`config.mk`:
```
export PLATFORM = asap7
export DESIGN_NAME = data_fetch
export DESIGN_NICKNAME = d
export VERILOG_FILES = /design/src/rtl/gpu_pkg.sv /design/src/rtl/data_fetch_addr_gen.sv /design/src/rtl/data_fetch.sv
export SDC_FILE = /design/constraint.sdc
export NUM_CORES = 1
export LEC_CHECK = 0
export ABC_AREA = 1
export BUFFER_PORTS_ARGS = -buffer_cell BUFx4_ASAP7_75t_R
export CAP_MARGIN = 25
export CORE_ASPECT_RATIO = 1.5
export CORE_MARGIN = 3
export CORE_UTILIZATION = 30
export CORNER = WC
export DETAILED_ROUTE_END_ITERATION = 8
export SLEW_MARGIN = 20
export SYNTH_ARGS = -nofsm -noshare
export SYNTH_HDL_FRONTEND = slang
export SYNTH_SLANG_ARGS = --single-unit
export TNS_END_PERCENT = 5
```
`constraint.sdc`:
```
# times in ps, capacitances in fF
create_clock -name clk -period 2970 [get_ports clk]
set_clock_uncertainty 20 [all_clocks]
set_input_delay 594 -clock clk [delete_from_list [all_inputs] [get_ports clk]]
set_output_delay 594 -clock clk [all_outputs]
set_load 5 [all_outputs]
```
`src/rtl/gpu_pkg.sv`:
```
// gpu_pkg: shared widths, triangle word counts and fetch FSM states
package gpu_pkg;
  localparam int DEF_ADDR_WIDTH = 32;
  localparam int DEF_COORD_WIDTH = 16;
  localparam int DEF_COLOR_WIDTH = 16;
  localparam int VERTEX_COUNT = 3;
  localparam int COORD_COUNT = 3;
  localparam int TRI_WORDS = 10;
  localparam int K_WIDTH = $clog2(TRI_WORDS);
  typedef enum logic [1:0] {IDLE, REQ, WAIT} fetch_state_t;
endpackage

```
`src/rtl/data_fetch_addr_gen.sv`:
```
// data_fetch_addr_gen: read address for word k; vertex words stride from base, last word is color
module data_fetch_addr_gen
  import gpu_pkg::*;
#(
  parameter int ADDR_WIDTH = DEF_ADDR_WIDTH,
  parameter int COORD_WIDTH = DEF_COORD_WIDTH
) (
  input  logic [ADDR_WIDTH-1:0] base_vertex,
  input  logic [ADDR_WIDTH-1:0] base_color,
  input  logic [K_WIDTH-1:0]    k,
  output logic [ADDR_WIDTH-1:0] addr
);
  localparam int BYTES = COORD_WIDTH / 8;
  // sum is truncated to ADDR_WIDTH, so wrap past all-ones is silent
  always_comb addr = (k == K_WIDTH'(TRI_WORDS - 1)) ? base_color
                   : base_vertex + ADDR_WIDTH'(k) * ADDR_WIDTH'(BYTES);
endmodule

```
`src/rtl/data_fetch.sv`:
```
// data_fetch: fetches 9 coordinate words and 1 color word per fetch_start; DATA_FETCH_STALL_CNT_EN adds stall_cycles
module data_fetch
  import gpu_pkg::*;
#(
  parameter int ADDR_WIDTH = DEF_ADDR_WIDTH,
  parameter int COORD_WIDTH = DEF_COORD_WIDTH,
  parameter int COLOR_WIDTH = DEF_COLOR_WIDTH
) (
  input  logic                   clk,
  input  logic                   reset,
  input  logic                   fetch_start,
  input  logic [ADDR_WIDTH-1:0]  curr_addr_vertex,
  input  logic [ADDR_WIDTH-1:0]  curr_addr_color,
  output logic [COORD_WIDTH-1:0] fetch_vertexes [VERTEX_COUNT][COORD_COUNT],
  output logic [COLOR_WIDTH-1:0] fetch_color,
  output logic                   fetch_eoc,
  output logic [ADDR_WIDTH-1:0]  mem_address,
  output logic                   mem_read,
  input  logic                   mem_waitrequest,
  input  logic [COORD_WIDTH-1:0] mem_readdata,
  input  logic                   mem_readdatavalid
`ifdef DATA_FETCH_STALL_CNT_EN
  ,
  output logic [31:0]            stall_cycles
`endif
);
  fetch_state_t          state;
  logic [K_WIDTH-1:0]    k;
  logic [ADDR_WIDTH-1:0] base_vertex;
  logic [ADDR_WIDTH-1:0] base_color;

  data_fetch_addr_gen #(.ADDR_WIDTH(ADDR_WIDTH), .COORD_WIDTH(COORD_WIDTH)) u_addr_gen (
    .base_vertex(base_vertex),
    .base_color(base_color),
    .k(k),
    .addr(mem_address)
  );

  always_ff @(posedge clk or posedge reset) begin
    if (reset) begin
      state <= IDLE;
      k <= '0;
      mem_read <= 1'b0;
      base_vertex <= '0;
      base_color <= '0;
      fetch_color <= '0;
      fetch_eoc <= 1'b1;
      for (int v = 0; v < VERTEX_COUNT; v++)
        for (int c = 0; c < COORD_COUNT; c++)
          fetch_vertexes[v][c] <= '0;
    end else begin
      case (state)
        IDLE: if (fetch_start) begin
          base_vertex <= curr_addr_vertex;
          base_color <= curr_addr_color;
          k <= '0;
          mem_read <= 1'b1;
          fetch_eoc <= 1'b0;
          state <= REQ;
        end
        REQ: if (!mem_waitrequest) begin
          mem_read <= 1'b0;
          state <= WAIT;
        end
        WAIT: if (mem_readdatavalid) begin
          for (int v = 0; v < VERTEX_COUNT; v++)
            for (int c = 0; c < COORD_COUNT; c++)
              if (k == K_WIDTH'(v * COORD_COUNT + c)) fetch_vertexes[v][c] <= mem_readdata;
          if (k == K_WIDTH'(TRI_WORDS - 1)) begin
            fetch_color <= mem_readdata[COLOR_WIDTH-1:0];
            fetch_eoc <= 1'b1;
            state <= IDLE;
          end else begin
            k <= k + 1'b1;
            mem_read <= 1'b1;
            state <= REQ;
          end
        end
        default: state <= IDLE;
      endcase
    end
  end

`ifdef DATA_FETCH_STALL_CNT_EN
  always_ff @(posedge clk or posedge reset) begin
    if (reset) stall_cycles <= '0;
    else if (state == IDLE && fetch_start) stall_cycles <= '0;
    else if (((state == REQ && mem_waitrequest) || (state == WAIT && !mem_readdatavalid)) && stall_cycles != '1)
      stall_cycles <= stall_cycles + 1'b1;
  end
`endif
endmodule

```
### Word level (Yosys, flattened, before mapping)

Index checks and enable logic that the tools add are counted.

* shift-type cells: 0
* div/mod/pow operators: 0
* bitwise logic cells: 0
* $lt $le $gt $ge: 0
* $add $sub $neg: 2
* $mul: 0
* mux-type cells: 19
* equality and inequality tests: 16
* reduce and logical (&&, ||, !) cells: 19

Operators by type and width (number)
* 3-bit AND reduction: 11
* 32-bit by 5-bit adder with 32-bit output: 1
* 32-bit 2-to-1 mux: 1
* 4-bit by 3-bit equality test with 1-bit output (second input constant): 4
* 4-bit 2-to-1 mux: 3
* 2-bit != test (second input constant): 5
* 4-bit by 2-bit equality test with 1-bit output (second input constant): 2
* 4-bit equality test (second input constant): 2
* 1-bit 2-to-1 mux: 8
* 4-bit one-hot mux with 2 select lines: 1
* 4-bit AND reduction: 2
* 2-bit 2-to-1 mux: 3
* 2-bit one-hot mux with 3 select lines: 1
* 5-bit AND reduction: 1
* 4-bit by 1-bit adder with 4-bit output (second input constant): 1
* 4-bit by 1-bit equality test with 1-bit output (second input constant): 1
* 4-bit logical NOT: 1
* 1-bit one-hot mux with 3 select lines: 1
* 3-bit nonzero test: 1
* 2-bit by 1-bit equality test with 1-bit output (second input constant): 1
* 2-bit equality test (second input constant): 1
* 2-bit logical NOT: 1
* 1-bit one-hot mux with 2 select lines: 1
* 2-bit AND reduction: 1
* 2-bit nonzero test: 1

* input port bits: 85
* bits in writable memories: 0
* register bits: 232
* output and inout bits: 194
* memories kept: 0
* logic and storage cells: 72
* bits in latches: 0
* bits in read-only memories: 0

### Longest topological paths before layout

Gate-level depths: netlist (run 1).

* depth in word-level cells: 4
* depth in mapped cells: 10
* mapped depth without buffers: 9

### Modules after synthesis

A second synthesis (run 1) with hierarchy kept.

* cell total of the unflattened synthesis: 1420
* area, all modules: 193.754 um^2

Modules (own cells, without submodules)
* data_fetch: cells an instance 1180, area an instance 169.653 um^2, seq. area each 87.947 um^2, instances 1
* data_fetch_addr_gen: cells an instance 240, area an instance 24.101 um^2, seq. area each 0.000 um^2, instances 1

### Least setup slack after synthesis (run 1)

OpenSTA, ideal clock, no wires.

* path type: register -> output
* start point: register k[1]
* end point: output port mem_address[28]
* buffers on the path: 0
* path slack: 1890.6 ps
* arrival: 465.4 ps
* required time: 2356.0 ps
* stages on the path, launching flop included: 9
* cells stage by stage: DFFASRHQNx1 INVx1 FAx1 INVx1 NAND3x2 AOI21x1 NAND3x1 XOR2x2 OAI21x1

* word-level cells in the longest chain between the ends: 2
* elaborated cells on any way between the ends: 3
* those cells by class: add/sub (1); eq/ne (1); mux (1)

Ends and longest elaborated chain
* from (decl): RTL line data_fetch.sv:28 `logic [K_WIDTH-1:0] k;`
* from (signal assigned): RTL line data_fetch.sv:74 `k <= k + 1'b1;`
* 32-bit by 5-bit adder with 32-bit output / 4-bit equality test (equally long branches): RTL line data_fetch_addr_gen.sv:16, data_fetch_addr_gen.sv:15
* 32-bit 2-to-1 mux (*): RTL line data_fetch_addr_gen.sv:15 `always_comb addr = (k == K_WIDTH'(TRI_WORDS - 1)) ? base_color`
* to (decl): RTL line data_fetch.sv:17 `output logic [ADDR_WIDTH-1:0] mem_address,`

Mark *: on every way between the ends. The rest lies on a longest branch, timed or not.

### Worst setup path in the final report (run 1)

* start point: register k[2]
* end point: output port mem_address[29]

The elaborated chain is that of the path after synthesis.

==> results of run 1 <==
worst max-delay path, stage by stage, from the launching register on:
cell and delay, ps:
DFFASRHQNx1 178, INVx2 69, NAND2x1 36, AOI21x1 28, AOI21x1 48, NOR2x1 47
NAND2x1 50, OAI21x1 26, NAND2x1 23, AOI21x1 17, BUFx4 59
cell families (layout without fill, tap and decap cells):
group,Yosys count,after routing,share of synthesized area [%]
AOI/OAI and AO/OA,297,297,16.3
other,1,232,0.0259
xor gates and xnor gates,14,14,1.38
DFF,232,232,52.0
buffers and inverters,274,514,8.95
and+or+nand+nor,379,379,21.2
adders and majority gates,1,1,0.121
power by group:
| group | switching (µW) | internal [µW] |
|---|---|---|
| combinational | 81.0 | 68.5 |
| sequential | 23.1 | 104 |
| clock | 26.1 | 30.3 |
| total | 130 | 203 |
placed cells by master, fill, tap and decap left out, types with 7 or more instances in the layout:
| cell | synthesis | routed |
|---|---|---|
| TIEHIx1 | 1 | 232 |
| NOR2x1 | 267 | 267 |
| AOI21x1 | 22 | 22 |
| BUFx4 | 0 | 278 |
| OAI21x1 | 24 | 24 |
| NAND2x1 | 30 | 30 |
| AND3x1 | 12 | 12 |
| OR2x2 | 7 | 7 |
| DFFASRHQNx1 | 232 | 232 |
| INVx1 | 196 | 195 |
| BUFx16f | 0 | 14 |
| NAND3x1 | 12 | 12 |
| AND2x2 | 22 | 22 |
| AO21x1 | 241 | 241 |
| AND3x4 | 9 | 9 |
sequential cells by signal, summed over array words and instances, names as in the netlist:
signal and cells:
mem_read 1, fetch_vertexes 144, base_color 32, state 2, k 4, fetch_color 16
fetch_eoc 1, base_vertex 32
layout make-up:
| cell class | count | area, µm² | area share [%] |
|---|---|---|---|
| Timing Repair Buffer | 289 | 30.0 | 14.0 |
| Clock inverter | 3 | 0.292 | 0.136 |
| Inverter | 200 | 8.88 | 4.13 |
| Clock buffer | 22 | 5.48 | 2.55 |
| Multi-Input combinational cell | 691 | 65.9 | 30.7 |
| Tap cell | 212 | 6.18 | 2.88 |
| Sequential cell | 232 | 87.9 | 40.9 |
| Tie cell | 232 | 10.1 | 4.72 |
routing by layer:
metal | wire (µm) | global-route usage, % | vias up
M7 | 0 | 0 | -
M6 | 0 | 0 | 0
M5 | 272 | 2.20 | 4
M4 | 783 | 4.70 | 146
M3 | 2270 | 12.6 | 693
M2 | 1740 | 13.2 | 6792
M1 | - | - | 4369
metrics by stage:
step / std cells / hold slack (ps)
2_1_floorplan: 1429 / 59.8
3_3_place_gp: 1852 / 63.2
3_5_place_dp: 1852 / 64.9
4_1_cts: 1877 / 64.6
5_1_grt: 1881 / 71.0
6_report: 1881 / 63.9
worst min path at each step:
stage	startpoint	to	slack, ps	cells after the start
after floorplan	mem_read	mem_read	60	1
after global placement	mem_read	mem_read	63	1
after detailed placement	mem_read	mem_read	65	1
after CTS	mem_read	mem_read	65	1
after global routing	mem_read	mem_read	71	1
final	mem_read	mem_read	64	1
==> flow_metrics.env, run 1 <==
export IMPL_outcome="finished clean"
export IMPL_drt_first_iter_violations=198
export IMPL_ys_seq_elements=232
export IMPL_die_area_um2=890
export IMPL_netlist_area_leader_share_pct=52.0
export IMPL_irDropWorstVdd_uv=404
export IMPL_aggregate_global_route_resource_usage_pct=6.65
export IMPL_yosysSeqAreaShare_pct=52.0
export IMPL_antenna_cells_inserted=0
export IMPL_core_area_um2=553
export IMPL_finish_net_count=1747
export IMPL_die_w_um=25.4
export IMPL_final_hold_viol_count=0
export IMPL_cts_inserted_buffers=15
export IMPL_post_cts_hold_buffer_count=0
export IMPL_cts_sinks=232
export IMPL_layout_drive_gt1_share_pct=22.5
export IMPL_syn_area_per_cell_um2=0.141
export IMPL_worstRegToRegCells=7
export IMPL_synth_top_cells_by_count="NOR2x1 (267), AO21x1 (241), DFFASRHQNx1 (232), INVx1 (196), BUFx2 (48)"
export IMPL_area_growth_syn_to_layout_pct=27.1
export IMPL_wl_per_cell_um=2.69
export IMPL_synth_cell_area_um2=169
export IMPL_timing_final_crit_share_pct=44.3
export IMPL_worstPathArrival_ps=703
export IMPL_relSlewSlack_pct=28.6
export IMPL_final_core_utilization_pct=38.8
export IMPL_path_class="flip-flop to output port"
export IMPL_starting_density_of_the_core_pct=30.6
export IMPL_dieHeight_um=35.1
export IMPL_grt_first_pass_wirelength_um=7280
export IMPL_netlist_cell_type_count=38
export IMPL_clk_insertion_delay_late_ps=118
export IMPL_p_leak_uw=2.21
export IMPL_postRouteAntennaNets=0
export IMPL_rows=106
export IMPL_post_route_min_period_ps=1317
export IMPL_timing_hold_worst_class="flip-flop to flip-flop"
export IMPL_worstPathMaxFanout=13
export IMPL_viasPerCell=6.38
export IMPL_place_detailed_hpwl_um=3960
export IMPL_post_synth_top_area_cell="DFFASRHQNx1"
export IMPL_maxCapViolCount=0
export IMPL_ioPinCount=279
export IMPL_finalSetupViolations=0
export IMPL_synth_area_top_cells="DFFASRHQNx1 (52%), NOR2x1 (14%), AO21x1 (12%), INVx1 (5.1%), BUFx2 (2.1%)"
export IMPL_final_ws_setup_ps=1653
export IMPL_cts_max_path_buffers=3
export IMPL_critical_path_startpoint="k[2]"
export IMPL_worst_endpoint_required_ps=2356
export IMPL_gpl_final_weighted_congestion=0.582
export IMPL_total_cell_area_at_the_placement_stage_um2=208
export IMPL_pre_cts_setup_slack_ps=1782
export IMPL_timing_reg2reg_setup_slack_ps=2337
export IMPL_fin_total_pwr_uw=335
export IMPL_post_route_drc_count=0
export IMPL_rsz0062_at_grt="no"
export IMPL_cts_setup_buffers=0
export IMPL_finalSetupTns_ps=0
export IMPL_power_density_nw_per_um2=1560
export IMPL_ctsResizeCount=0
export IMPL_io_buffer_count=278
export IMPL_first_global_vias=10906
export IMPL_crit_reg2reg_capture="base_vertex[0]"
export IMPL_grt_max_degree=80
export IMPL_clkTransAtPathRegs_ps=24
export IMPL_ys_warn_count=1
export IMPL_final_design_area_no_fill_um2=215
export IMPL_fillerInstances=2658
export IMPL_grt_remaining_overflow=0
export IMPL_synth_cells=1198
export IMPL_tritoncts="done"
export IMPL_regToRegStartpoint="state[0]"
export IMPL_maximum_level_of_the_cts_h_tree=1
export IMPL_ys_async_sr_fraction_pct=100
export IMPL_critical_path_startpoint_type="flip-flop"
export IMPL_critical_path_endpoint_type="output port"
export IMPL_via_count=12004
export IMPL_critPathCapture="mem_address[29]"
export IMPL_synth_most_common_cell="NOR2x1"
export IMPL_fmax_mhz=759
export IMPL_totalWireLength_um=5060
export IMPL_clock_tree_root_cell="BUFx8"
export IMPL_drt_pass1_iterations=4
export IMPL_drv_slew=0
export IMPL_max_slew_worst_pin_slew_ps=228
export IMPL_synth_ff_type="DFFASRHQNx1"
Note: power is estimated with default switching activity, not from simulation.
==> run 2, diff against run 1 <==
Clock period 2970 ps to 1317 ps, I/O delays scaled along.
==> flow_metrics.env, run 2 (synthesis results as in run 1) <==
export IMPL_cts_max_path_buffers=3
export IMPL_fillerInstances=2717
export IMPL_rows=106
export IMPL_postRouteAntennaNets=0
export IMPL_max_slew_worst_pin_slew_ps=222
export IMPL_wl_per_cell_um=2.74
export IMPL_critical_path_endpoint_type="output port"
export IMPL_critical_path_startpoint_type="flip-flop"
export IMPL_maxCapViolCount=0
export IMPL_path_class="flip-flop to output port"
export IMPL_rsz0062_at_grt="no"
export IMPL_final_ws_setup_ps=219
export IMPL_finalSetupTns_ps=0
export IMPL_path_cells="INVx1 -> AND4x1 -> BUFx2 -> INVx4 -> NAND2x1 -> AO21x1 -> OAI21x1 -> BUFx4"
export IMPL_maximum_level_of_the_cts_h_tree=1
export IMPL_p_leak_uw=2.20
export IMPL_worstPathArrival_ps=815
export IMPL_tritoncts="done"
export IMPL_total_cell_area_at_the_placement_stage_um2=208
export IMPL_regToRegStartpoint="k[3]"
export IMPL_ctsResizeCount=0
export IMPL_relSlewSlack_pct=30.6
export IMPL_pre_cts_setup_slack_ps=341
export IMPL_fmax_mhz=911
export IMPL_timing_hold_worst_endpoint="mem_read"
export IMPL_critical_path_slowest_cell="DFFASRHQNx1"
export IMPL_antenna_cells_inserted=0
export IMPL_max_reg_flops=144
export IMPL_layout_drive_gt1_share_pct=22.4
export IMPL_timing_reg2reg_setup_slack_ps=560
export IMPL_die_area_um2=890
export IMPL_cts_inserted_buffers=15
export IMPL_worstPathMaxFanout=43
export IMPL_place_detailed_hpwl_um=3990
export IMPL_post_route_min_period_ps=1098
export IMPL_irDropWorstVdd_uv=906
export IMPL_worst_endpoint_required_ps=1034
export IMPL_finish_net_count=1745
export IMPL_core_area_um2=553
export IMPL_totalWireLength_um=5160
export IMPL_grt_first_pass_wirelength_um=7340
export IMPL_crit_path_max_incr_delay_ps=157
export IMPL_timing_hold_worst_class="flip-flop to flip-flop"
export IMPL_die_w_um=25.4
export IMPL_drt_first_iter_violations=290
export IMPL_clkTransAtPathRegs_ps=24
export IMPL_finalSetupViolations=0
export IMPL_ioPinCount=279
export IMPL_layout_common_cells="BUFx4 (278), NOR2x1 (267), AO21x1 (241)"
export IMPL_grt_max_degree=87
export IMPL_starting_density_of_the_core_pct=30.6
export IMPL_top_register="fetch_vertexes"
export IMPL_via_count=11918
export IMPL_switching_power_uw=294
export IMPL_viasPerCell=6.34
export IMPL_area_growth_syn_to_layout_pct=27.2
export IMPL_outcome="finished clean"
export IMPL_power_density_nw_per_um2=3480
export IMPL_final_hold_viol_count=0
export IMPL_worstRegToRegCells=9
export IMPL_cts_setup_buffers=0
export IMPL_drt_pass1_iterations=4
export IMPL_first_global_vias=10849
export IMPL_drv_slew=0
export IMPL_final_design_area_no_fill_um2=215
export IMPL_final_core_utilization_pct=38.9
export IMPL_internal_power_uw=454
export IMPL_post_route_drc_count=0
export IMPL_min_path_cells=1
export IMPL_swShare_pct=39.2
export IMPL_largestRegisters="fetch_vertexes x144, base_color x32, base_vertex x32"
export IMPL_grt_remaining_overflow=0
export IMPL_io_buffer_count=278
export IMPL_worstHoldStart="mem_read"
export IMPL_post_cts_hold_buffer_count=0
export IMPL_clock_tree_root_cell="BUFx8"
export IMPL_clk_insertion_delay_late_ps=119
export IMPL_crit_reg2reg_capture="k[2]"
export IMPL_dieHeight_um=35.1
export IMPL_sequential_fraction_of_design_power_pct=38.3
export IMPL_clock_power_share_pct=16.8
export IMPL_gpl_final_weighted_congestion=0.599
export IMPL_power_combinational_fraction_pct=44.9
export IMPL_timing_final_crit_share_pct=83.4
export IMPL_aggregate_global_route_resource_usage_pct=6.78
export IMPL_most_common_library_cell_in_the_layout_ignoring_fill_and_taps="BUFx4"
export IMPL_cts_sinks=232
## run 2: power by group through the flow
stage          clock [µW]  sequential (µW)  combinational (µW)
2_1_floorplan           0              280                 243
3_3_place_gp            0              290                 339
3_5_place_dp            0              290                 340
4_1_cts               129              287                 342
5_1_grt               134              291                 355
6_report              126              287                 337
## run 2: worst max-delay path by stage
stage	startpoint	end	slack, ps	cells past startpoint
6_report	k[3]	mem_address[10]	219	8
5_1_grt	k[3]	mem_address[10]	172	8
4_1_cts	k[3]	mem_address[10]	206	8
3_5_place_dp	k[3]	mem_address[10]	341	8
3_3_place_gp	k[3]	mem_address[10]	355	8
2_1_floorplan	reset	fetch_eoc	329	1
## run 2: worst max-delay path: cells and delay by family, from the launching register on
kind	cells	cell delay (ps)
AOI/OAI and AO/OA	2	55
DFF	1	157
and+or+nand+nor	2	110
buffers and inverters	4	346
## run 2: per-layer routing
layer	global-route usage, %	part of all wire, %	wire length, µm	vias to the layer above
M7	0	0	0	-
M4	5.25	17	890	148
M1	-	-	-	4362
M5	2.38	5.6	291	4
M2	13.3	33	1720	6653
M3	12.5	44	2260	751
M6	0	0	0	0
## run 2: area by class of cell
class	count	area, µm²	area share, %
clock buffers	19	5.16	2.40
tie cells	232	10.1	4.72
flip-flops and latches	232	87.9	40.9
clock inverters	6	0.758	0.352
multi-input cells	691	65.9	30.7
well taps	212	6.18	2.87
inverters	200	8.91	4.14
repair buffers	287	30.1	14.0
## run 2: metrics by stage
step	hold slack [ps]	power [µW]	std cells
after floorplan	59.8	524	1429
after global placement	64.2	629	1851
after detailed placement	64.8	630	1851
after CTS	65.3	757	1876
after global routing	69.0	780	1879
final	66.0	749	1879
==> run 3, diff against run 2 <==
Clock period 1317 ps to 1145 ps, I/O delays scaled along.
==> flow_metrics.env, run 3 (synthesis results as in run 1) <==
export IMPL_totalWireLength_um=5190
export IMPL_fmax_mhz=1050
export IMPL_postRouteAntennaNets=0
export IMPL_m3_length_um=2310
export IMPL_aggregate_global_route_resource_usage_pct=6.79
export IMPL_sequential_fraction_of_design_power_pct=38.2
export IMPL_ioPinCount=279
export IMPL_starting_density_of_the_core_pct=30.6
export IMPL_post_cts_hold_buffer_count=0
export IMPL_drv_slew=0
export IMPL_rsz0062_at_grt="no"
export IMPL_finalSetupTns_ps=0
export IMPL_die_area_um2=890
export IMPL_swShare_pct=39.6
export IMPL_grt_first_pass_wirelength_um=7390
export IMPL_critical_path_endpoint_type="output port"
export IMPL_cts_setup_buffers=0
export IMPL_relSlewSlack_pct=24.8
export IMPL_finish_net_count=1744
export IMPL_max_reg_flops=144
export IMPL_top_register="fetch_vertexes"
export IMPL_switching_power_uw=342
export IMPL_clock_power_share_pct=17.0
export IMPL_total_m4_wirelength_after_detailed_routing_um=825
export IMPL_maximum_level_of_the_cts_h_tree=1
export IMPL_rows=106
export IMPL_clk_insertion_delay_late_ps=121
export IMPL_fillerInstances=2745
export IMPL_cts_inserted_buffers=15
export IMPL_dieHeight_um=35.1
export IMPL_cts_sinks=232
export IMPL_power_combinational_fraction_pct=44.9
export IMPL_place_detailed_hpwl_um=3980
export IMPL_clkTransAtPathRegs_ps=24
export IMPL_post_route_drc_count=0
export IMPL_viasPerCell=6.40
export IMPL_drt_pass1_iterations=4
export IMPL_maxCapViolCount=0
export IMPL_drt_first_iter_violations=318
export IMPL_internal_power_uw=520
export IMPL_route_layer_m2_wl_um=1780
export IMPL_tritoncts="done"
export IMPL_worstPathMaxFanout=13
export IMPL_layout_drive_gt1_share_pct=22.4
export IMPL_grt_max_degree=84
export IMPL_area_growth_syn_to_layout_pct=27.2
export IMPL_gpl_final_weighted_congestion=0.586
export IMPL_outcome="finished clean"
export IMPL_timing_hold_worst_class="flip-flop to flip-flop"
export IMPL_power_density_nw_per_um2=4020
export IMPL_post_route_min_period_ps=952
export IMPL_io_buffer_count=278
export IMPL_worst_hold_slack_ps=67.1
export IMPL_clock_tree_root_cell="BUFx8"
export IMPL_finalSetupViolations=0
export IMPL_first_global_vias=10996
export IMPL_timing_final_crit_share_pct=83.1
export IMPL_core_area_um2=553
export IMPL_max_slew_worst_pin_slew_ps=241
export IMPL_die_w_um=25.4
export IMPL_grt_remaining_overflow=0
export IMPL_final_hold_viol_count=0
export IMPL_p_leak_uw=2.20
export IMPL_irDropWorstVdd_uv=1380
export IMPL_largestRegisters="fetch_vertexes x144, base_color x32, base_vertex x32"
export IMPL_worstPathArrival_ps=703
export IMPL_antenna_cells_inserted=0
export IMPL_layout_common_cells="BUFx4 (278), NOR2x1 (267), AO21x1 (241)"
export IMPL_via_count=12018
export IMPL_worst_endpoint_required_ps=896
export IMPL_most_common_library_cell_in_the_layout_ignoring_fill_and_taps="BUFx4"
export IMPL_ctsResizeCount=0
export IMPL_critical_path_startpoint_type="flip-flop"
export IMPL_wl_per_cell_um=2.76
export IMPL_cts_max_path_buffers=3
export IMPL_path_class="flip-flop to output port"
run 3: cell count changes in the layout (fill, tap and decap cells not counted), moves of 2 or more:
cell	delta
INVx5	+3
BUFx8	+2
INVx4	-2
BUFx10	-3
run 3: through the flow:
step                      instances  total power [µW]  instance area (µm²)  setup WS, ps  util [%]
after floorplan                1429               602                  179           191         -
after global placement         1851               722                  208           328      37.6
after detailed placement       1851               725                  208           319      37.6
after CTS                      1877               873                  214           184      38.7
after global routing           1879               898                  215           153      38.9
final                          1879               865                  215           193      38.9
run 3: power by group through the flow:
stage               combinational [µW]  sequential, µW  clock (µW)
finish                             388             330         147
global route                       409             334         155
CTS                                393             330         150
detailed placement                 391             333           0
global placement                   390             333           0
floorplan                          279             322           0
run 3: path summary, 6_finish.rpt:
check                      startpoint                 end  slack, ps  depth (start not counted)
setup / recovery                 k[2]     mem_address[29]        193                         10
hold / removal               mem_read            mem_read         67                          1
setup reg to reg                 k[3]     fetch_color[11]        514                          6
max in group asynchronous       reset      base_vertex[0]        735                          4
min in group asynchronous       reset  fetch_vertexes[68]        124                          2
hold reg to reg              mem_read            mem_read         67                          1
run 3: cell type report:
type | count | area, µm² | share of cell area (%)
clock inverters | 7 | 1.20 | 0.556
well taps | 212 | 6.18 | 2.87
tie cells | 232 | 10.1 | 4.72
multi-input cells | 691 | 65.9 | 30.7
inverters | 200 | 8.91 | 4.14
flip-flops and latches | 232 | 87.9 | 40.9
repair buffers | 286 | 29.8 | 13.8
clock buffers | 19 | 4.97 | 2.31
run 3: critical path: stages (launching register included):
cell and delay, ps:
DFFASRHQNx1 176, INVx2 70, NAND2x1 35, AOI21x1 27, AOI21x1 47, NOR2x1 48, NAND2x1 50, OAI21x1 26
NAND2x1 24, AOI21x1 17, BUFx4 59
run 3: per-layer routing:
metal	vias up	GRT usage, %	part of all wire, %
M1	4363	-	-
M7	-	0	0
M6	0	0	0
M5	2	2.13	5.0
M4	143	4.78	16
M2	6757	13.7	34
M3	753	12.8	45
